`config.mk`:
```
export PLATFORM = asap7
export DESIGN_NAME = control_sequencer_flat
export DESIGN_NICKNAME = d
export VERILOG_FILES = /design/src/rtl/ctrl_pkg.sv /design/src/rtl/control_sequencer_if.sv /design/src/rtl/mem_wait_timer.sv /design/src/rtl/control_sequencer.sv /design/src/flat_wrapper.sv
export SDC_FILE = /design/constraint.sdc
export NUM_CORES = 1
export LEC_CHECK = 0
export BUFFER_PORTS_ARGS = -buffer_cell BUFx2_ASAP7_75t_R
export CAP_MARGIN = 10
export CORE_ASPECT_RATIO = 0.5
export CORE_MARGIN = 2
export CORE_UTILIZATION = 52
export CORNER = BC
export CTS_CLUSTER_SIZE = 12
export DETAILED_ROUTE_END_ITERATION = 8
export PLACE_DENSITY_LB_ADDON = 0.05
export SYNTH_ARGS = -nofsm -noshare
export SYNTH_HDL_FRONTEND = slang
export SYNTH_SLANG_ARGS = --single-unit
```
`constraint.sdc`:
```
# times in ps, capacitances in fF
create_clock -name Clock -period 560 [get_ports Clock]
set_input_delay 28 -clock Clock [delete_from_list [all_inputs] [get_ports Clock]]
set_output_delay 28 -clock Clock [all_outputs]
set_load 1 [all_outputs]
```
`src/rtl/ctrl_pkg.sv`:
```
// Shared opcode, ALU-operation, FSM state and control-word definitions
// for the control sequencer and its sub-blocks.
package ctrl_pkg;

    localparam int unsigned IR_W  = 32;
    localparam int unsigned OP_W  = 5;
    localparam int unsigned ALU_W = 4;

    typedef logic [OP_W-1:0] opcode_t;

    localparam opcode_t OP_LD   = 5'b00000;
    localparam opcode_t OP_ST   = 5'b00010;
    localparam opcode_t OP_ADD  = 5'b00011;
    localparam opcode_t OP_SUB  = 5'b00100;
    localparam opcode_t OP_AND  = 5'b00101;
    localparam opcode_t OP_OR   = 5'b00110;
    localparam opcode_t OP_ADDI = 5'b01100;
    localparam opcode_t OP_MUL  = 5'b01111;
    localparam opcode_t OP_DIV  = 5'b10000;
    localparam opcode_t OP_BR   = 5'b10010;
    localparam opcode_t OP_NOP  = 5'b11010;
    localparam opcode_t OP_HALT = 5'b11011;

    typedef enum logic [ALU_W-1:0] {
        ALU_ADD = 4'd0,
        ALU_SUB = 4'd1,
        ALU_AND = 4'd2,
        ALU_OR  = 4'd3,
        ALU_MUL = 4'd4,
        ALU_DIV = 4'd5
    } alu_op_t;

    typedef enum logic [3:0] {
        S_RST, S_T0, S_T1, S_T1W, S_T2, S_T3, S_T4, S_T5, S_T6, S_T7, S_HALT, S_FAULT
    } state_t;

    // Instruction families that share one execute sequence
    typedef enum logic [3:0] {
        C_ALU, C_ADDI, C_LD, C_ST, C_BR, C_NOP, C_HALT, C_MULDIV, C_ILLEGAL
    } op_class_t;

    typedef struct packed {
        logic    pc_out;
        logic    zhi_out;
        logic    zlow_out;
        logic    mdr_out;
        logic    c_out;
        logic    ba_out;
        logic    r_out;
        logic    mar_in;
        logic    z_in;
        logic    pc_in;
        logic    mdr_in;
        logic    ir_in;
        logic    y_in;
        logic    hi_in;
        logic    lo_in;
        logic    r_in;
        logic    con_in;
        logic    gra;
        logic    grb;
        logic    grc;
        logic    inc_pc;
        logic    read;
        logic    write;
        alu_op_t alu_op;
        logic    run;
        logic    fault;
        logic    illegal_op;
    } ctrl_t;

    function automatic alu_op_t alu_for_op(input opcode_t op);
        case (op)
            OP_SUB:  return ALU_SUB;
            OP_AND:  return ALU_AND;
            OP_OR:   return ALU_OR;
            OP_MUL:  return ALU_MUL;
            OP_DIV:  return ALU_DIV;
            default: return ALU_ADD;
        endcase
    endfunction

endpackage

```
`src/rtl/control_sequencer_if.sv`:
```
// Sequencer <-> datapath control bus: datapath status in, strobes and selects out.
interface control_sequencer_if;
    import ctrl_pkg::*;

    logic [IR_W-1:0]  IR;
    logic             CON;
    logic             MemReady;

    logic             PCout, Zhiout, Zlowout, MDRout, Cout, BAout, Rout;
    logic             MARin, Zin, PCin, MDRin, IRin, Yin, HIin, LOin, Rin, CONIn;
    logic             Gra, Grb, Grc;
    logic             IncPC, Read, Write;
    logic [ALU_W-1:0] AluOp;
    logic             Run, Fault, IllegalOp;

    modport master (
        input  IR, CON, MemReady,
        output PCout, Zhiout, Zlowout, MDRout, Cout, BAout, Rout,
        output MARin, Zin, PCin, MDRin, IRin, Yin, HIin, LOin, Rin, CONIn,
        output Gra, Grb, Grc, IncPC, Read, Write, AluOp, Run, Fault, IllegalOp
    );

    modport slave (
        output IR, CON, MemReady,
        input  PCout, Zhiout, Zlowout, MDRout, Cout, BAout, Rout,
        input  MARin, Zin, PCin, MDRin, IRin, Yin, HIin, LOin, Rin, CONIn,
        input  Gra, Grb, Grc, IncPC, Read, Write, AluOp, Run, Fault, IllegalOp
    );

endinterface

```
`src/rtl/mem_wait_timer.sv`:
```
// Counts memory-wait cycles; expired flags the last permitted cycle that
// MemReady is still low so the sequencer can divert to FAULT on that edge.
module mem_wait_timer #(
    parameter int unsigned LIMIT = 15
) (
    input  logic clk,
    input  logic rst,
    input  logic clear,
    input  logic enable,
    output logic expired
);

    localparam int unsigned CNT_W = $clog2(LIMIT + 1);

    logic [CNT_W-1:0] count;

    always_ff @(posedge clk or posedge rst) begin
        if (rst) begin
            count <= '0;
        end else if (clear) begin
            count <= '0;
        end else if (enable && count != CNT_W'(LIMIT)) begin
            count <= count + CNT_W'(1);
        end
    end

    assign expired = enable && (count == CNT_W'(LIMIT - 1));

endmodule

```
`src/rtl/control_sequencer.sv`:
```
// Hard-wired fetch/execute control sequencer with memory-wait timeout.
// Define CTRL_MULDIV_EN to add the mul/div execute sequences (HI/LO results).
module control_sequencer
    import ctrl_pkg::*;
#(
    parameter int unsigned MEM_TIMEOUT = 15
) (
    input  logic                Clock,
    input  logic                Clear,
    control_sequencer_if.master bus
);

    state_t    state;
    op_class_t op_class;
    opcode_t   opcode;
    ctrl_t     ctl;
    logic      mem_wait;
    logic      wait_clear;
    logic      wait_en;
    logic      expired;

    assign opcode = bus.IR[IR_W-1 -: OP_W];

    logic unused_ir;
    assign unused_ir = ^bus.IR[IR_W-OP_W-1:0];

    always_comb begin
        op_class = C_ILLEGAL;
        case (opcode)
            OP_ADD, OP_SUB, OP_AND, OP_OR: op_class = C_ALU;
            OP_ADDI:                       op_class = C_ADDI;
            OP_LD:                         op_class = C_LD;
            OP_ST:                         op_class = C_ST;
            OP_BR:                         op_class = C_BR;
            OP_NOP:                        op_class = C_NOP;
            OP_HALT:                       op_class = C_HALT;
`ifdef CTRL_MULDIV_EN
            OP_MUL, OP_DIV:                op_class = C_MULDIV;
`endif
            default:                       op_class = C_ILLEGAL;
        endcase
    end

    // Fetch read (T1/T1W) is one wait window; ld T6 and st T7 are the others
    always_comb begin
        mem_wait = 1'b0;
        case (state)
            S_T1, S_T1W: mem_wait = 1'b1;
            S_T6:        mem_wait = (op_class == C_LD);
            S_T7:        mem_wait = (op_class == C_ST);
            default:     mem_wait = 1'b0;
        endcase
    end

    assign wait_clear = !mem_wait;
    assign wait_en    = mem_wait && !bus.MemReady;

    mem_wait_timer #(
        .LIMIT (MEM_TIMEOUT)
    ) u_wait_timer (
        .clk     (Clock),
        .rst     (Clear),
        .clear   (wait_clear),
        .enable  (wait_en),
        .expired (expired)
    );

    // MemReady is tested before expired so a late ready still completes
    always_ff @(posedge Clock or posedge Clear) begin
        if (Clear) begin
            state <= S_RST;
        end else begin
            case (state)
                S_RST: state <= S_T0;
                S_T0:  state <= S_T1;
                S_T1, S_T1W: begin
                    if (bus.MemReady)  state <= S_T2;
                    else if (expired)  state <= S_FAULT;
                    else               state <= S_T1W;
                end
                S_T2:  state <= S_T3;
                S_T3: begin
                    case (op_class)
                        C_HALT:           state <= S_HALT;
                        C_NOP, C_ILLEGAL: state <= S_T0;
                        default:          state <= S_T4;
                    endcase
                end
                S_T4:  state <= S_T5;
                S_T5: begin
                    case (op_class)
                        C_ALU, C_ADDI: state <= S_T0;
                        default:       state <= S_T6;
                    endcase
                end
                S_T6: begin
                    case (op_class)
                        C_LD: begin
                            if (bus.MemReady) state <= S_T7;
                            else if (expired) state <= S_FAULT;
                        end
                        C_ST:    state <= S_T7;
                        default: state <= S_T0;
                    endcase
                end
                S_T7: begin
                    case (op_class)
                        C_ST: begin
                            if (bus.MemReady) state <= S_T0;
                            else if (expired) state <= S_FAULT;
                        end
                        default: state <= S_T0;
                    endcase
                end
                S_HALT:  state <= S_HALT;
                S_FAULT: state <= S_FAULT;
                default: state <= S_RST;
            endcase
        end
    end

    // Moore decode of state and opcode into the control word
    always_comb begin
        ctl        = '0;
        ctl.alu_op = ALU_ADD;
        ctl.run    = !(state inside {S_RST, S_HALT, S_FAULT});
        case (state)
            S_T0: begin
                ctl.pc_out = 1'b1;
                ctl.mar_in = 1'b1;
                ctl.inc_pc = 1'b1;
                ctl.z_in   = 1'b1;
            end
            S_T1: begin
                ctl.zlow_out = 1'b1;
                ctl.pc_in    = 1'b1;
                ctl.read     = 1'b1;
                ctl.mdr_in   = 1'b1;
            end
            S_T1W: begin
                ctl.read   = 1'b1;
                ctl.mdr_in = 1'b1;
            end
            S_T2: begin
                ctl.mdr_out = 1'b1;
                ctl.ir_in   = 1'b1;
            end
            S_T3: begin
                case (op_class)
                    C_ALU, C_ADDI: begin
                        ctl.grb   = 1'b1;
                        ctl.r_out = 1'b1;
                        ctl.y_in  = 1'b1;
                    end
                    C_LD, C_ST: begin
                        ctl.grb    = 1'b1;
                        ctl.ba_out = 1'b1;
                        ctl.y_in   = 1'b1;
                    end
                    C_BR: begin
                        ctl.gra    = 1'b1;
                        ctl.r_out  = 1'b1;
                        ctl.con_in = 1'b1;
                    end
                    C_MULDIV: begin
                        ctl.gra   = 1'b1;
                        ctl.r_out = 1'b1;
                        ctl.y_in  = 1'b1;
                    end
                    C_ILLEGAL: ctl.illegal_op = 1'b1;
                    default: ;
                endcase
            end
            S_T4: begin
                case (op_class)
                    C_ALU: begin
                        ctl.grc    = 1'b1;
                        ctl.r_out  = 1'b1;
                        ctl.alu_op = alu_for_op(opcode);
                        ctl.z_in   = 1'b1;
                    end
                    C_ADDI, C_LD, C_ST: begin
                        ctl.c_out = 1'b1;
                        ctl.z_in  = 1'b1;
                    end
                    C_BR: begin
                        ctl.pc_out = 1'b1;
                        ctl.y_in   = 1'b1;
                    end
                    C_MULDIV: begin
                        ctl.grb    = 1'b1;
                        ctl.r_out  = 1'b1;
                        ctl.alu_op = alu_for_op(opcode);
                        ctl.z_in   = 1'b1;
                    end
                    default: ;
                endcase
            end
            S_T5: begin
                case (op_class)
                    C_ALU, C_ADDI: begin
                        ctl.zlow_out = 1'b1;
                        ctl.gra      = 1'b1;
                        ctl.r_in     = 1'b1;
                    end
                    C_LD, C_ST: begin
                        ctl.zlow_out = 1'b1;
                        ctl.mar_in   = 1'b1;
                    end
                    C_BR: begin
                        ctl.c_out = 1'b1;
                        ctl.z_in  = 1'b1;
                    end
                    C_MULDIV: begin
                        ctl.zlow_out = 1'b1;
                        ctl.lo_in    = 1'b1;
                    end
                    default: ;
                endcase
            end
            S_T6: begin
                case (op_class)
                    C_LD: begin
                        ctl.read   = 1'b1;
                        ctl.mdr_in = 1'b1;
                    end
                    C_ST: begin
                        ctl.gra    = 1'b1;
                        ctl.r_out  = 1'b1;
                        ctl.mdr_in = 1'b1;
                    end
                    C_BR: begin
                        ctl.zlow_out = 1'b1;
                        ctl.pc_in    = bus.CON;
                    end
                    C_MULDIV: begin
                        ctl.zhi_out = 1'b1;
                        ctl.hi_in   = 1'b1;
                    end
                    default: ;
                endcase
            end
            S_T7: begin
                case (op_class)
                    C_LD: begin
                        ctl.mdr_out = 1'b1;
                        ctl.gra     = 1'b1;
                        ctl.r_in    = 1'b1;
                    end
                    C_ST:    ctl.write = 1'b1;
                    default: ;
                endcase
            end
            S_FAULT: ctl.fault = 1'b1;
            default: ;
        endcase
    end

    assign bus.PCout     = ctl.pc_out;
    assign bus.Zlowout   = ctl.zlow_out;
    assign bus.MDRout    = ctl.mdr_out;
    assign bus.Cout      = ctl.c_out;
    assign bus.BAout     = ctl.ba_out;
    assign bus.Rout      = ctl.r_out;
    assign bus.MARin     = ctl.mar_in;
    assign bus.Zin       = ctl.z_in;
    assign bus.PCin      = ctl.pc_in;
    assign bus.MDRin     = ctl.mdr_in;
    assign bus.IRin      = ctl.ir_in;
    assign bus.Yin       = ctl.y_in;
    assign bus.Rin       = ctl.r_in;
    assign bus.CONIn     = ctl.con_in;
    assign bus.Gra       = ctl.gra;
    assign bus.Grb       = ctl.grb;
    assign bus.Grc       = ctl.grc;
    assign bus.IncPC     = ctl.inc_pc;
    assign bus.Read      = ctl.read;
    assign bus.Write     = ctl.write;
    assign bus.AluOp     = ctl.alu_op;
    assign bus.Run       = ctl.run;
    assign bus.Fault     = ctl.fault;
    assign bus.IllegalOp = ctl.illegal_op;

`ifdef CTRL_MULDIV_EN
    assign bus.Zhiout = ctl.zhi_out;
    assign bus.HIin   = ctl.hi_in;
    assign bus.LOin   = ctl.lo_in;
`else
    assign bus.Zhiout = 1'b0;
    assign bus.HIin   = 1'b0;
    assign bus.LOin   = 1'b0;

    logic unused_muldiv;
    assign unused_muldiv = ^{ctl.zhi_out, ctl.hi_in, ctl.lo_in};
`endif

endmodule
```
`src/flat_wrapper.sv`:
```
// flat-port wrapper written by rule: the top's interface ports become plain ports
module control_sequencer_flat import ctrl_pkg::*;
#(
    parameter int unsigned MEM_TIMEOUT = 15
)
  (Clock, Clear, bus_IR, bus_CON, bus_MemReady, bus_PCout, bus_Zhiout, bus_Zlowout, bus_MDRout, bus_Cout, bus_BAout, bus_Rout, bus_MARin, bus_Zin, bus_PCin, bus_MDRin, bus_IRin, bus_Yin, bus_HIin, bus_LOin, bus_Rin, bus_CONIn, bus_Gra, bus_Grb, bus_Grc, bus_IncPC, bus_Read, bus_Write, bus_AluOp, bus_Run, bus_Fault, bus_IllegalOp);
  control_sequencer_if bus_i ();
  input  logic Clock;
  input  logic Clear;
  input wire logic [$bits(bus_i.IR)-1:0] bus_IR;
  input wire logic [$bits(bus_i.CON)-1:0] bus_CON;
  input wire logic [$bits(bus_i.MemReady)-1:0] bus_MemReady;
  output wire logic [$bits(bus_i.PCout)-1:0] bus_PCout;
  output wire logic [$bits(bus_i.Zhiout)-1:0] bus_Zhiout;
  output wire logic [$bits(bus_i.Zlowout)-1:0] bus_Zlowout;
  output wire logic [$bits(bus_i.MDRout)-1:0] bus_MDRout;
  output wire logic [$bits(bus_i.Cout)-1:0] bus_Cout;
  output wire logic [$bits(bus_i.BAout)-1:0] bus_BAout;
  output wire logic [$bits(bus_i.Rout)-1:0] bus_Rout;
  output wire logic [$bits(bus_i.MARin)-1:0] bus_MARin;
  output wire logic [$bits(bus_i.Zin)-1:0] bus_Zin;
  output wire logic [$bits(bus_i.PCin)-1:0] bus_PCin;
  output wire logic [$bits(bus_i.MDRin)-1:0] bus_MDRin;
  output wire logic [$bits(bus_i.IRin)-1:0] bus_IRin;
  output wire logic [$bits(bus_i.Yin)-1:0] bus_Yin;
  output wire logic [$bits(bus_i.HIin)-1:0] bus_HIin;
  output wire logic [$bits(bus_i.LOin)-1:0] bus_LOin;
  output wire logic [$bits(bus_i.Rin)-1:0] bus_Rin;
  output wire logic [$bits(bus_i.CONIn)-1:0] bus_CONIn;
  output wire logic [$bits(bus_i.Gra)-1:0] bus_Gra;
  output wire logic [$bits(bus_i.Grb)-1:0] bus_Grb;
  output wire logic [$bits(bus_i.Grc)-1:0] bus_Grc;
  output wire logic [$bits(bus_i.IncPC)-1:0] bus_IncPC;
  output wire logic [$bits(bus_i.Read)-1:0] bus_Read;
  output wire logic [$bits(bus_i.Write)-1:0] bus_Write;
  output wire logic [$bits(bus_i.AluOp)-1:0] bus_AluOp;
  output wire logic [$bits(bus_i.Run)-1:0] bus_Run;
  output wire logic [$bits(bus_i.Fault)-1:0] bus_Fault;
  output wire logic [$bits(bus_i.IllegalOp)-1:0] bus_IllegalOp;
  assign bus_i.IR = bus_IR;
  assign bus_i.CON = bus_CON;
  assign bus_i.MemReady = bus_MemReady;
  assign bus_PCout = bus_i.PCout;
  assign bus_Zhiout = bus_i.Zhiout;
  assign bus_Zlowout = bus_i.Zlowout;
  assign bus_MDRout = bus_i.MDRout;
  assign bus_Cout = bus_i.Cout;
  assign bus_BAout = bus_i.BAout;
  assign bus_Rout = bus_i.Rout;
  assign bus_MARin = bus_i.MARin;
  assign bus_Zin = bus_i.Zin;
  assign bus_PCin = bus_i.PCin;
  assign bus_MDRin = bus_i.MDRin;
  assign bus_IRin = bus_i.IRin;
  assign bus_Yin = bus_i.Yin;
  assign bus_HIin = bus_i.HIin;
  assign bus_LOin = bus_i.LOin;
  assign bus_Rin = bus_i.Rin;
  assign bus_CONIn = bus_i.CONIn;
  assign bus_Gra = bus_i.Gra;
  assign bus_Grb = bus_i.Grb;
  assign bus_Grc = bus_i.Grc;
  assign bus_IncPC = bus_i.IncPC;
  assign bus_Read = bus_i.Read;
  assign bus_Write = bus_i.Write;
  assign bus_AluOp = bus_i.AluOp;
  assign bus_Run = bus_i.Run;
  assign bus_Fault = bus_i.Fault;
  assign bus_IllegalOp = bus_i.IllegalOp;
  control_sequencer #(.MEM_TIMEOUT(MEM_TIMEOUT)) u_core (.Clock(Clock), .Clear(Clear), .bus(bus_i));
endmodule
```
* Word level (Yosys, flattened, before mapping)
Memory sizes are Yosys's and may differ from the RTL's. Index checks and enable logic that the tools add are counted.
Storage, ports and cells: word-level logic and storage cells 102, memory bits (read-only) 128, register bits after elaboration 8, memories 1
Memories:
- (name not given) | words 32, bits a word 4, read ports 1, clocked after memory_dff 0, wr ports 0, line control_sequencer.sv:29 | case (opcode)
Cells by class: multiplexer cells 53, reductions and logical operators 18, add/sub/neg operators 1, equal/unequal tests 27
Operators with widths (count):
- $mux 4 | 11
- $pmux 4 s11 | 1
- $eq 4x3->1 const B | 8
- $eq 4x4->1 const B | 6
- $mux 1 | 23
- $pmux 1 s2 | 10
- $eq 4x2->1 const B | 4
- $pmux 4 s2 | 2
- $eq 5x3->1 const B | 3
- $pmux 3 s5 | 1
- $pmux 1 s3 | 4
- $reduce_or 2->1 | 6
- $eq 4x1->1 const B | 2
- $logic_not 4->1 | 2
- $reduce_or 4->1 | 2
- $eq 5x4->1 const B | 1
- $eq 5x5->1 const B | 1
- $reduce_or 5->1 | 1
- $add 4x1->4 const B | 1
- $ne 4x4->1 const B | 1
- $pmux 1 s4 | 1
- $logic_and 1x1->1 | 3
- $reduce_bool 3->1 | 1
- $reduce_or 3->1 | 1
- other kinds (2) | 3

* Longest topological paths before layout
Gate-level depths: netlist of the first run.
depth in word-level cells 9, mapped depth 6, mapped depth without buffers 5

* Modules after synthesis
Synthesis of the first run repeated with hierarchy kept, for this count alone.
Unflattened totals: cells, all modules 155, area total of the unflattened synthesis 16.971 µm²
By module, submodules not included:
- control_sequencer | cells each 131, area an instance 13.691 µm², times used 1, seq. area each 1.516 µm²
- mem_wait_timer | cells each 24, area an instance 3.280 µm², times used 1, seq. area each 1.516 µm²

* Least setup slack after synthesis of the first run
OpenSTA, ideal clock, no wires.
path type input-to-output, start point in bus_IR[30], end point out bus_Gra, path buffers 1, arrival 161.4 ps, setup slack 370.6 ps, stages on the path 6, data required time 532.0 ps, cells stage by stage BUFx6f XOR2x1 OR3x2 AO21x2 AO22x2 AO221x2
On the way: longest elaborated chain between the ends 5
Ends and longest elaborated chain:
- from (decl) | line flat_wrapper.sv:10 | input wire logic [$bits(bus_i.IR)-1:0] bus_IR;
- $mem_v2 32x4 (*)
- $eq 4x1->1, or another cell as far along | line control_sequencer.sv:200 | case (op_class)
- $reduce_or 2->1
- $mux 1 (on tied branches) | line control_sequencer.sv:200, control_sequencer.sv:149
- $pmux 1 s4 (*) | line control_sequencer.sv:127 | case (state)
- to (decl) | line flat_wrapper.sv:30 | output wire logic [$bits(bus_i.Gra)-1:0] bus_Gra;
Mark *: on every way between the ends. The rest lies on a longest branch, timed or not.

* Final worst setup path of the first run
start point reg u_core.state[2], end point out bus_Rout
On the way: longest elaborated chain between the ends 2
Ends and longest elaborated chain:
- from (decl) | line control_sequencer.sv:13 | state_t state;
- from (signal assigned) | line control_sequencer.sv:71 | state <= S_RST;
- from (signal assigned) | line control_sequencer.sv:74 | S_RST: state <= S_T0;
- from (signal assigned) | line control_sequencer.sv:75 | S_T0: state <= S_T1;
- $eq 4x4->1 or $eq 4x3->1 (tied branches)
- $pmux 1 s3 (*) | line control_sequencer.sv:127
- to (decl) | line flat_wrapper.sv:19 | output wire logic [$bits(bus_i.Rout)-1:0] bus_Rout;
Marks and branches as above.

==> results of run 1 <==
-- worst paths after layout --
check / startpoint / to / slack [ps] / cells past startpoint
max: u_core.state[2] / bus_Rout / 274 / 6
min: Clear / u_core.u_wait_timer.count[1] / 10 / 2
max reg2reg: u_core.state[2] / u_core.state[1] / 319 / 5
min reg2reg: u_core.u_wait_timer.count[3] / u_core.u_wait_timer.count[3] / 49 / 2
max in group asynchronous: Clear / u_core.state[1] / 540 / 2
min in group Clock: bus_MemReady / u_core.u_wait_timer.count[0] / 25 / 3
-- cells by family (layout without fill, tap and decap cells) --
family	after synthesis	after routing	share of synthesized area, %
buffers and inverters	31	50	13.4
DFF	8	8	17.5
and+or+nand+nor	71	71	39.7
other	2	13	0.504
xor gates and xnor gates	4	4	3.78
adders and majority gates	1	1	0.756
AOI/OAI and AO/OA	37	37	24.5
-- power by group through the flow --
| stage | sequential, mW | clock [mW] | combinational [mW] |
|---|---|---|---|
| 2_1_floorplan | 0.0326 | 0 | 0.127 |
| 3_3_place_gp | 0.0490 | 0 | 0.134 |
| 3_5_place_dp | 0.0491 | 0 | 0.135 |
| 4_1_cts | 0.0487 | 0.0145 | 0.135 |
| 5_1_grt | 0.0503 | 0.0154 | 0.140 |
| 6_report | 0.0489 | 0.0144 | 0.134 |
-- per-layer routing --
layer / routed length (um) / track usage [%]
M2: 162 / 11.1
M3: 202 / 10.4
M6: 0 / 0
M4: 42 / 1.61
M7: 0 / 0
M5: 23 / 2.12
-- through the flow --
| step | std cells | setup slack (ps) |
|---|---|---|
| final | 212 | 274 |
| after global routing | 212 | 263 |
| after CTS | 212 | 276 |
| after detailed placement | 209 | 307 |
| after global placement | 209 | 307 |
| after floorplan | 165 | 371 |
-- flip-flops by register name, summed over array words and instances (netlist names) --
register                   cells
u_core.u_wait_timer.count      4
u_core.state                   4
-- cell usage in the layout (no fill, tap or decap), drive strengths merged --
cell type,Yosys,routed
TIELO,1,5
XNOR2,1,1
TIEHI,1,8
DFFASRHQN,8,8
AO21,16,16
AO32,5,5
OR5,1,1
OR4,6,6
AND3,13,13
NOR3,1,1
MAJ,1,1
AO31,1,1
AO22,1,1
AND4,7,7
NAND3,4,4
INV,14,14
OR2,3,3
XOR2,3,3
AOI21,2,2
AO221,4,4
OA21,1,1
NAND2,6,6
AOI211,2,2
AND5,1,1
OR3,7,7
BUF,17,36
OA211,2,2
OAI21,3,3
AND2,17,17
NOR2,5,5
-- layout make-up --
cell class	count	area, um2	area share, %
sequential	8	3.03	15.5
tap	28	0.816	4.16
clock buffer	3	0.219	1.12
timing repair buffer	33	2.41	12.3
tie	13	0.569	2.90
multi-input combinational	113	11.9	60.7
inverter	14	0.656	3.35
==> impl_results.rst, run 1 <==
.. list-table::
   :header-rows: 1

   * - Metric
     - Value
   * - Average size of a mapped cell
     - 0.113 um2
   * - Post-synthesis register bit count
     - 8
   * - Number of warnings reported in the yosys synthesis log
     - 1
   * - Reg clk slew, reported paths
     - 11 ps
   * - Final routed wire length divided by cell count
     - 2.03 um
   * - Number of placement rows
     - 14
   * - Cell Chain, Critical Path
     - INVx1 -> AND4x1 -> AND2x2 -> AO221x1 -> AO21x1 -> BUFx2
   * - Horizontal die dimension
     - 12.2 um
   * - HPWL after detailed placement
     - 345 um
   * - Run status
     - completed
   * - Family with the most delay on the worst path
     - flip-flops
   * - Post-synthesis cell area
     - 17.4 um2
   * - Number of clock sinks
     - 8
   * - Sequential cell area fraction in the yosys report
     - 17.5%
   * - Synth area leaders
     - DFFASRHQNx1_ASAP7_75t_R 17%, AND2x2_ASAP7_75t_R 8.6%, AO21x1_ASAP7_75t_R 7.6%, AND3x1_ASAP7_75t_R 6.6%, BUFx2_ASAP7_75t_R 5.0%
   * - Period utilisation layout
     - 51.0%
   * - Number of filler instances in the final layout
     - 196
   * - Post-CTS setup repair buffer count
     - 0
   * - Placer's final routability congestion estimate
     - 0.606
   * - Starting Density
     - 56.7%
   * - Worst rel slew slack
     - 70.0%
   * - Top-Level Pins
     - 66
   * - Leakage
     - 11.8 nW
   * - Relative area change from synthesis to final layout
     - 13.0%
   * - Final-report max-slew violation count
     - 0
   * - Slowest cell delay on critical path
     - 79 ps
   * - Post-detailed-route via-to-cell ratio
     - 7.21
   * - Portion of total power attributed to combinational logic
     - 68.0%
   * - Routed vias
     - 1529
   * - Number of search-and-repair iterations in the first detailed-routing pass
     - 3
   * - Number of nets at the end of the flow
     - 222
   * - Final std cell area, no fill
     - 19.6 um2
   * - Predominant post-synthesis flop cell
     - DFFASRHQNx1_ASAP7_75t_R
   * - Worst min path class
     - in2async
   * - Die Height
     - 8.08 um
   * - Fraction of power consumed by the clock network
     - 7.3%
   * - Switching power share of the total
     - 46.2%
   * - DRC violation count after routing
     - 0
   * - Initial DRC Count
     - 19
   * - Number of max-cap violations
     - 0
   * - Worst-margin pin slew
     - 96.0 ps
   * - Worst clock skew
     - 1.27 ps
   * - Critical Path Slowest Stage Cell
     - DFFASRHQNx1_ASAP7_75t_R
   * - Critical path class
     - reg2out
   * - Utilization of the core after routing
     - 64.0%
   * - Deepest clock path buffer count
     - 2
   * - Worst-skew pair later-pin latency
     - 27 ps
   * - Maximum resistive drop on vdd
     - 1.89 mV
   * - Total core area
     - 30.6 um2
   * - Via count of the first global-routing pass
     - 1426
   * - Type of origin of the critical path
     - flop
   * - Total setup violations reported at the end of the flow
     - 0
   * - Post-synth top area share
     - 17.5%
   * - Capturing element type of the critical path
     - output pin
   * - Congestion Overflow GR
     - 0
   * - Total power divided by cell area
     - 10100 nW/um2
   * - Maximum number of pins on one net before global-route repair
     - 19
   * - TritonCTS clock tree
     - done
   * - Total negative slack for setup checks
     - 0 ps
   * - Final critical path time including I/O delays and setup
     - 286 ps
   * - Number of hold-repair buffers added at the cts stage
     - 0
   * - Fraction of registers with async set or reset after synthesis
     - 100%
   * - Ant. Diodes
     - 0
   * - Cell area reported after detailed placement
     - 19.4 um2
   * - Total routing usage reported by global routing
     - 5.21%
   * - Proportion of power drawn by flip-flops and latches
     - 24.7%
   * - Cells after synthesis
     - 154
   * - Post-route worst hold slack
     - 10.2 ps
   * - Input/output buffers
     - 33
   * - Max Clk Rate
     - 3500 MHz
   * - Final hold violation count
     - 0
   * - Gates resized, CTS repair
     - 0
   * - Critical path fanouts, max
     - 18
   * - Sum of internal, switching and leakage power
     - 0.198 mW
   * - Net switching component of the power
     - 0.0913 mW
   * - Number of unique standard cell types used by synthesis
     - 39
   * - Unrepaired setup endpoints after global routing
     - no
   * - Die footprint
     - 98.4 um2
   * - Wire length after detailed routing
     - 430 um
   * - Crit path arrival time
     - 258 ps
   * - Commonest cells post-synth
     - 17 x AND2x2_ASAP7_75t_R, 15 x AO21x1_ASAP7_75t_R, 13 x AND3x1_ASAP7_75t_R
   * - Wire length of the first global-routing pass
     - 690 um
   * - Clock root buffer
     - BUFx2_ASAP7_75t_R
   * - Worst EP required
     - 532 ps
   * - Number of H-tree levels
     - 1
   * - Antenna Nets Post-Route
     - 0
   * - Internal portion of total power
     - 0.106 mW
   * - CTS buffer count
     - 3
   * - Most common cell in the synthesized netlist
     - AND2x2_ASAP7_75t_R
   * - Crit path buffers/inverters
     - 2
   * - Layout cell share with drive strength beyond 1
     - 40.2%
   * - Cell accounting for the most synthesized area
     - DFFASRHQNx1_ASAP7_75t_R
No activity file was read; power rests on OpenSTA's default activity.
==> run 2: changes to the inputs <==
Settings changed: CORE_UTILIZATION 52 to 43.
Clock period 560 ps to 260 ps, I/O delays scaled along.
==> impl_results.rst, run 2 (synthesis results as in run 1) <==
.. list-table::
   :header-rows: 1

   * - Metric
     - Value
   * - Number of clock sinks
     - 8 (unchanged)
   * - Net switching component of the power
     - 0.198 mW (was 0.0913 mW)
   * - Maximum resistive drop on vdd
     - 4.02 mV (was 1.89 mV)
   * - Antenna Nets Post-Route
     - 0 (unchanged)
   * - Switching power share of the total
     - 45.7% (was 46.2%)
   * - Wire length of the first global-routing pass
     - 712 um (was 690 um)
   * - Input/output buffers
     - 33 (unchanged)
   * - Number of filler instances in the final layout
     - 247 (was 196)
   * - Critical path fanouts, max
     - 13 (was 18)
   * - Pre-CTS setup slack
     - 53.5 ps (was 307 ps)
   * - Total setup violations reported at the end of the flow
     - 0 (unchanged)
   * - Post-detailed-route via-to-cell ratio
     - 7.32 (was 7.21)
   * - Type of origin of the critical path
     - flop (unchanged)
   * - Post-route worst hold slack
     - 6.78 ps (was 10.2 ps)
   * - Worst reg2reg path startpoint
     - u_core.state[3] (was u_core.state[2])
   * - Total core area
     - 38.5 um2 (was 30.6 um2)
   * - Wire length after detailed routing
     - 449 um (was 430 um)
   * - Worst EP required
     - 247 ps (was 532 ps)
   * - Unrepaired setup endpoints after global routing
     - no (unchanged)
   * - Final critical path time including I/O delays and setup
     - 239 ps
   * - Routed wl M3
     - 205 um (was 202 um)
   * - Post-CTS setup repair buffer count
     - 0 (unchanged)
   * - Final hold violation count
     - 0 (unchanged)
   * - Congestion Overflow GR
     - 0 (unchanged)
   * - Final worst-path setup slack
     - 20.6 ps (was 274 ps)
   * - Placer's final routability congestion estimate
     - 0.559 (was 0.606)
   * - Ant. Diodes
     - 0 (unchanged)
   * - Worst rel slew slack
     - 78.6% (was 70.0%)
   * - Gates resized, CTS repair
     - 0 (unchanged)
   * - Worst min path class
     - in2async (unchanged)
   * - Clock root buffer
     - BUFx2_ASAP7_75t_R (unchanged)
   * - Max Clk Rate
     - 4180 MHz
   * - Reg clk slew, reported paths
     - 12 ps (was 11 ps)
   * - Slowest cell delay on critical path
     - 67 ps (was 79 ps)
   * - Die Height
     - 8.49 um (was 8.08 um)
   * - TritonCTS clock tree
     - done (unchanged)
   * - HPWL after detailed placement
     - 366 um (was 345 um)
   * - Capturing element type of the critical path
     - output pin (unchanged)
   * - Portion of total power attributed to combinational logic
     - 72.2% (was 68.0%)
   * - Deepest clock path buffer count
     - 2 (unchanged)
   * - Number of H-tree levels
     - 1 (unchanged)
   * - Top library cells by usage in the layout, fill and taps aside
     - 37 x BUFx2_ASAP7_75t_R, 17 x AND2x2_ASAP7_75t_R, 15 x AO21x1_ASAP7_75t_R, 13 x AND3x1_ASAP7_75t_R, 11 x INVx1_ASAP7_75t_R (was 36 x BUFx2_ASAP7_75t_R, 17 x AND2x2_ASAP7_75t_R, 15 x AO21x1_ASAP7_75t_R, 13 x AND3x1_ASAP7_75t_R, 11 x INVx1_ASAP7_75t_R)
   * - Worst clock skew
     - 1.96 ps (was 1.27 ps)
   * - Number of nets at the end of the flow
     - 225 (was 222)
   * - Cell Chain, Critical Path
     - INVx1 -> AND4x1 -> AND2x2 -> AO221x1 -> AO21x1 -> BUFx2 (unchanged)
   * - Critical Path Slowest Stage Cell
     - DFFASRHQNx1_ASAP7_75t_R (unchanged)
   * - Die footprint
     - 110 um2 (was 98.4 um2)
   * - Registers with the highest flip-flop counts
     - u_core.state: 4 flops, u_core.u_wait_timer.count: 4 flops (unchanged)
   * - Routed vias
     - 1602 (was 1529)
   * - Sum of routed wire segments on M2
     - 172 um (was 162 um)
   * - Number of max-cap violations
     - 0 (unchanged)
   * - Total negative slack for setup checks
     - 0 ps (unchanged)
   * - Final-report max-slew violation count
     - 0 (unchanged)
   * - Utilization of the core after routing
     - 51.9% (was 64.0%)
   * - Period utilisation layout
     - 92.1%
   * - Initial DRC Count
     - 33 (was 19)
   * - Internal portion of total power
     - 0.235 mW (was 0.106 mW)
   * - Layout cell share with drive strength beyond 1
     - 41.2% (was 40.2%)
   * - Maximum number of pins on one net before global-route repair
     - 14 (was 19)
   * - CTS buffer count
     - 3 (unchanged)
   * - Worst-margin pin slew
     - 68.6 ps (was 96.0 ps)
   * - Run status
     - completed (unchanged)
   * - Starting Density
     - 45.1% (was 56.7%)
   * - Horizontal die dimension
     - 13.0 um (was 12.2 um)
   * - Routed length on M4
     - 42 um (unchanged)
   * - Final routed wire length divided by cell count
     - 2.05 um (was 2.03 um)
   * - Leakage
     - 12.0 nW (was 11.8 nW)
   * - Cell area reported after detailed placement
     - 19.7 um2 (was 19.4 um2)
   * - Via count of the first global-routing pass
     - 1469 (was 1426)
   * - Total power divided by cell area
     - 21700 nW/um2 (was 10100 nW/um2)
   * - Number of placement rows
     - 16 (was 14)
   * - Relative area change from synthesis to final layout
     - 15.1% (was 13.0%)
   * - Number of search-and-repair iterations in the first detailed-routing pass
     - 2 (was 3)
   * - Crit path arrival time
     - 226 ps (was 258 ps)
   * - DRC violation count after routing
     - 0 (unchanged)
   * - Leading cell type in the layout, fill and taps excluded
     - BUFx2_ASAP7_75t_R (unchanged)
   * - Proportion of power drawn by flip-flops and latches
     - 20.7% (was 24.7%)
   * - Critical path class
     - reg2out (unchanged)
   * - Top-Level Pins
     - 66 (unchanged)
   * - Worst-skew pair later-pin latency
     - 28 ps (was 27 ps)
   * - Final std cell area, no fill
     - 20.0 um2 (was 19.6 um2)
   * - Fraction of power consumed by the clock network
     - 7.1% (was 7.3%)
   * - Worst setup path startpoint
     - u_core.state[3] (was u_core.state[2])
   * - Total routing usage reported by global routing
     - 5.01% (was 5.21%)
==> run 2: critical path, delay by kind of cell (launching register included) <==
kind / cells / cell delay [ps]
buffers and inverters: 2 / 43
flip-flops: 1 / 67
AND/OR/NAND/NOR: 2 / 52
AO/OA/AOI/OAI: 2 / 34
==> run 2: path summary, 6_finish.rpt <==
| kind | slack (ps) | end | cells past startpoint |
|---|---|---|---|
| worst max-delay path | 21 | bus_Rout | 6 |
| worst min-delay path | 7 | u_core.u_wait_timer.count[0] | 3 |
| worst max register to register | 52 | u_core.u_wait_timer.count[1] | 5 |
| worst min register to register | 50 | u_core.u_wait_timer.count[3] | 2 |
| max in group asynchronous | 243 | u_core.u_wait_timer.count[2] | 3 |
| min in group Clock | 10 | u_core.u_wait_timer.count[0] | 3 |
==> run 2: power by group through the flow <==
stage / combinational, mW / clock [mW] / sequential (mW)
floorplan: 0.273 / 0 / 0.0701
global placement: 0.313 / 0 / 0.0896
detailed placement: 0.312 / 0 / 0.0898
CTS: 0.313 / 0.0309 / 0.0889
global route: 0.328 / 0.0330 / 0.0907
finish: 0.312 / 0.0309 / 0.0895
==> run 2: area by class of cell <==
type,instances,area (um2),area share (%)
inverter,14,0.656,3.28
tie,13,0.569,2.85
tap,32,0.933,4.67
multi-input combinational,113,11.9,59.6
sequential,8,3.03,15.2
clock buffer,3,0.219,1.09
timing repair buffer,36,2.65,13.3
==> run 2: timing repair <==
item,CTS,global route
setup endpoints to repair,0,0
hold buffers,1,0
endpoints found under the hold margin,8,0
==> run 2: layer usage <==
metal	track usage [%]	share of wire [%]	vias up
M3	10.1	46	105
M5	2.08	6.2	0
M7	0	0	-
M2	10.7	38	868
M4	1.45	9.4	29
M6	0	0	0
M1	-	-	600
==> run 2: through the flow <==
step	power, mW	cells
after global routing	0.451	219
final	0.433	219
after floorplan	0.343	165
after detailed placement	0.402	215
after global placement	0.402	215
after CTS	0.433	219
==> run 3: changes to the inputs <==
Settings changed: BUFFER_PORTS_ARGS -buffer_cell BUFx2_ASAP7_75t_R to unset, CORE_ASPECT_RATIO 0.5 to unset, CORE_UTILIZATION 43 to 57, DONT_BUFFER_PORTS set to 1.
==> impl_results.rst, run 3 (synthesis results as in run 1) <==
.. list-table::
   :header-rows: 1

   * - Metric
     - Value
   * - Period utilisation layout
     - 84.3% (was 92.1%)
   * - Fraction of power consumed by the clock network
     - 7.8% (was 7.1%)
   * - Number of placement rows
     - 19 (was 16)
   * - Maximum number of pins on one net before global-route repair
     - 18 (was 14)
   * - Worst min path class
     - in2reg (was in2async)
   * - Number of filler instances in the final layout
     - 160 (was 247)
   * - Clock root buffer
     - BUFx2_ASAP7_75t_R (unchanged)
   * - Deepest clock path buffer count
     - 2 (unchanged)
   * - Internal portion of total power
     - 0.209 mW (was 0.235 mW)
   * - Layout cell share with drive strength beyond 1
     - 30.8% (was 41.2%)
   * - Switching power share of the total
     - 46.8% (was 45.7%)
   * - Total setup violations reported at the end of the flow
     - 0 (unchanged)
   * - Proportion of power drawn by flip-flops and latches
     - 19.5% (was 20.7%)
   * - Congestion Overflow GR
     - 0 (unchanged)
   * - Worst EP required
     - 247 ps (about the same)
   * - Gates resized, CTS repair
     - 0 (unchanged)
   * - Total core area
     - 28.0 um2 (was 38.5 um2)
   * - Total routing usage reported by global routing
     - 5.41% (was 5.01%)
   * - Number of max-cap violations
     - 0 (unchanged)
   * - Filler-free cell count of the finished design
     - 197 (was 219)
   * - Wire length after detailed routing
     - 406 um (was 449 um)
   * - Initial DRC Count
     - 41 (was 33)
   * - Number of nets at the end of the flow
     - 197 (was 225)
   * - Cell Chain, Critical Path
     - INVx1 -> OR4x1 -> NOR2x1 -> AO22x2 -> AO221x2 (was INVx1 -> AND4x1 -> AND2x2 -> AO221x1 -> AO21x1 -> BUFx2)
   * - FF+latch area
     - 3.03 um2 (unchanged)
   * - Area used by multi-input combinational logic
     - 11.9 um2 (unchanged)
   * - Post-CTS setup repair buffer count
     - 0 (unchanged)
   * - Critical path class
     - reg2out (unchanged)
   * - Total instance count after detailed placement
     - 190 (was 215)
   * - Die footprint
     - 90.6 um2 (was 110 um2)
   * - Number of H-tree levels
     - 1 (unchanged)
   * - Crit path buffers/inverters
     - 1 (was 2)
   * - Worst-margin pin slew
     - 58.8 ps (was 68.6 ps)
   * - Critical Path Slowest Stage Cell
     - DFFASRHQNx1_ASAP7_75t_R (unchanged)
   * - Crit path arrival time
     - 206 ps (was 226 ps)
   * - Total negative slack for setup checks
     - 0 ps (unchanged)
   * - Routed length on M4
     - 61 um (was 42 um)
   * - Slowest cell delay on critical path
     - 64 ps (was 67 ps)
   * - Top library cells by usage in the layout, fill and taps aside
     - 17 x AND2x2_ASAP7_75t_R, 15 x AO21x1_ASAP7_75t_R, 13 x AND3x1_ASAP7_75t_R, 11 x INVx1_ASAP7_75t_R (was 37 x BUFx2_ASAP7_75t_R, 17 x AND2x2_ASAP7_75t_R, 15 x AO21x1_ASAP7_75t_R, 13 x AND3x1_ASAP7_75t_R, 11 x INVx1_ASAP7_75t_R)
   * - HPWL after detailed placement
     - 332 um (was 366 um)
   * - Starting Density
     - 62.0% (was 45.1%)
   * - DRC violation count after routing
     - 0 (unchanged)
   * - Number of hold-repair buffers added at the cts stage
     - 4 (was 1)
   * - Worst rel slew slack
     - 81.6% (was 78.6%)
   * - Worst clock skew
     - 1.19 ps (was 1.96 ps)
   * - Horizontal die dimension
     - 9.52 um (was 13.0 um)
   * - Registers with the highest flip-flop counts
     - u_core.state: 4 flops, u_core.u_wait_timer.count: 4 flops (unchanged)
   * - Input/output buffers
     - 0 (was 33)
   * - Routed wl M3
     - 182 um (was 205 um)
   * - Top-Level Pins
     - 66 (unchanged)
   * - Family with the most delay on the worst path
     - flip-flops (unchanged)
   * - Placer's final routability congestion estimate
     - 0.500 (was 0.559)
   * - Net switching component of the power
     - 0.184 mW (was 0.198 mW)
   * - Final hold violation count
     - 0 (unchanged)
   * - Critical path fanouts, max
     - 10 (was 13)
   * - Die Height
     - 9.52 um (was 8.49 um)
   * - Final critical path time including I/O delays and setup
     - 219 ps (was 239 ps)
   * - Max Clk Rate
     - 4560 MHz (was 4180 MHz)
   * - Capturing element type of the critical path
     - output pin (unchanged)
   * - Number of search-and-repair iterations in the first detailed-routing pass
     - 4 (was 2)
   * - Sum of routed wire segments on M2
     - 133 um (was 172 um)
   * - Antenna Nets Post-Route
     - 0 (unchanged)
   * - Worst-skew pair later-pin latency
     - 27 ps (was 28 ps)
   * - CTS buffer count
     - 3 (unchanged)
   * - Number of clock sinks
     - 8 (unchanged)
   * - Routed vias
     - 1450 (was 1602)
   * - Post-detailed-route via-to-cell ratio
     - 7.36 (was 7.32)
   * - TritonCTS clock tree
     - done (unchanged)
   * - Ant. Diodes
     - 0 (unchanged)
   * - Wire length of the first global-routing pass
     - 634 um (was 712 um)
   * - Final routed wire length divided by cell count
     - 2.06 um (was 2.05 um)
   * - Unrepaired setup endpoints after global routing
     - no (unchanged)
   * - Leakage
     - 10.4 nW (was 12.0 nW)
   * - Via count of the first global-routing pass
     - 1295 (was 1469)
   * - Portion of total power attributed to combinational logic
     - 72.7% (was 72.2%)
   * - Relative area change from synthesis to final layout
     - 4.54% (was 15.1%)
   * - Final-report max-slew violation count
     - 0 (unchanged)
   * - Leading cell type in the layout, fill and taps excluded
     - AND2x2_ASAP7_75t_R (was BUFx2_ASAP7_75t_R)
   * - Maximum resistive drop on vdd
     - 11.2 mV (was 4.02 mV)
   * - Reg clk slew, reported paths
     - 11 ps (was 12 ps)
   * - Run status
     - completed (unchanged)
   * - Total power divided by cell area
     - 21700 nW/um2 (about the same)
   * - Type of origin of the critical path
     - flop (unchanged)
[run 3: cell types whose count changed in the layout (fill, tap and decap cells not counted)]
cell	previous run	this run
BUFx3_ASAP7_75t_R	2	4
BUFx2_ASAP7_75t_R	37	7
[run 3: tightest hold or removal path, cell delays in order]
cell,delay [ps]
BUFx2_ASAP7_75t_R,12
NAND2x1_ASAP7_75t_R,5
AND4x1_ASAP7_75t_R,13
[run 3: path summary, 6_finish.rpt]
check                                             start                            to  slack (ps)  cells past startpoint
max                                     u_core.state[1]                       bus_Gra          41                      5
min                                        bus_MemReady  u_core.u_wait_timer.count[0]           4                      3
max reg2reg                             u_core.state[0]               u_core.state[1]          73                      6
min reg2reg                u_core.u_wait_timer.count[0]  u_core.u_wait_timer.count[0]          50                      2
max in group asynchronous                         Clear               u_core.state[0]         237                      4
min in group asynchronous                         Clear  u_core.u_wait_timer.count[2]          10                      4
[run 3: per-stage QoR]
step	hold slack, ps	instance area, um2	power [mW]	worst slack (ps)	util [%]
floorplan	10.3	17.8	0.343	75.9	-
global placement	9.94	17.6	0.360	73.7	63.0
detailed placement	10.3	17.6	0.362	74.4	63.0
CTS	3.56	18.1	0.394	42.7	64.8
global route	2.38	18.1	0.410	35.2	64.8
finish	3.90	18.1	0.394	40.7	64.8
[run 3: layout make-up]
type                    count  area share (%)
multi-input cells         113            65.7
flip-flops and latches      8            16.7
well taps                  38            6.11
inverters                  14            3.62
repair buffers              8            3.54
tie cells                  13            3.14
clock buffers               3            1.21
[run 3: power by group through the flow]
stage               clock network, mW  registers, mW  logic (mW)
detailed placement                  0         0.0777       0.284
global route                   0.0338         0.0781       0.298
finish                         0.0307         0.0769       0.286
floorplan                           0         0.0701       0.273
CTS                            0.0311         0.0768       0.286
global placement                    0         0.0775       0.282
[run 3: per-layer routing]
metal,vias to the layer above,track usage (%),part of all wire (%)
M1,543,-,-
M2,756,10.9,33
M3,126,10.5,45
M4,25,3.40,15
M5,0,1.70,6.9
M6,0,0,0
M7,-,0,0
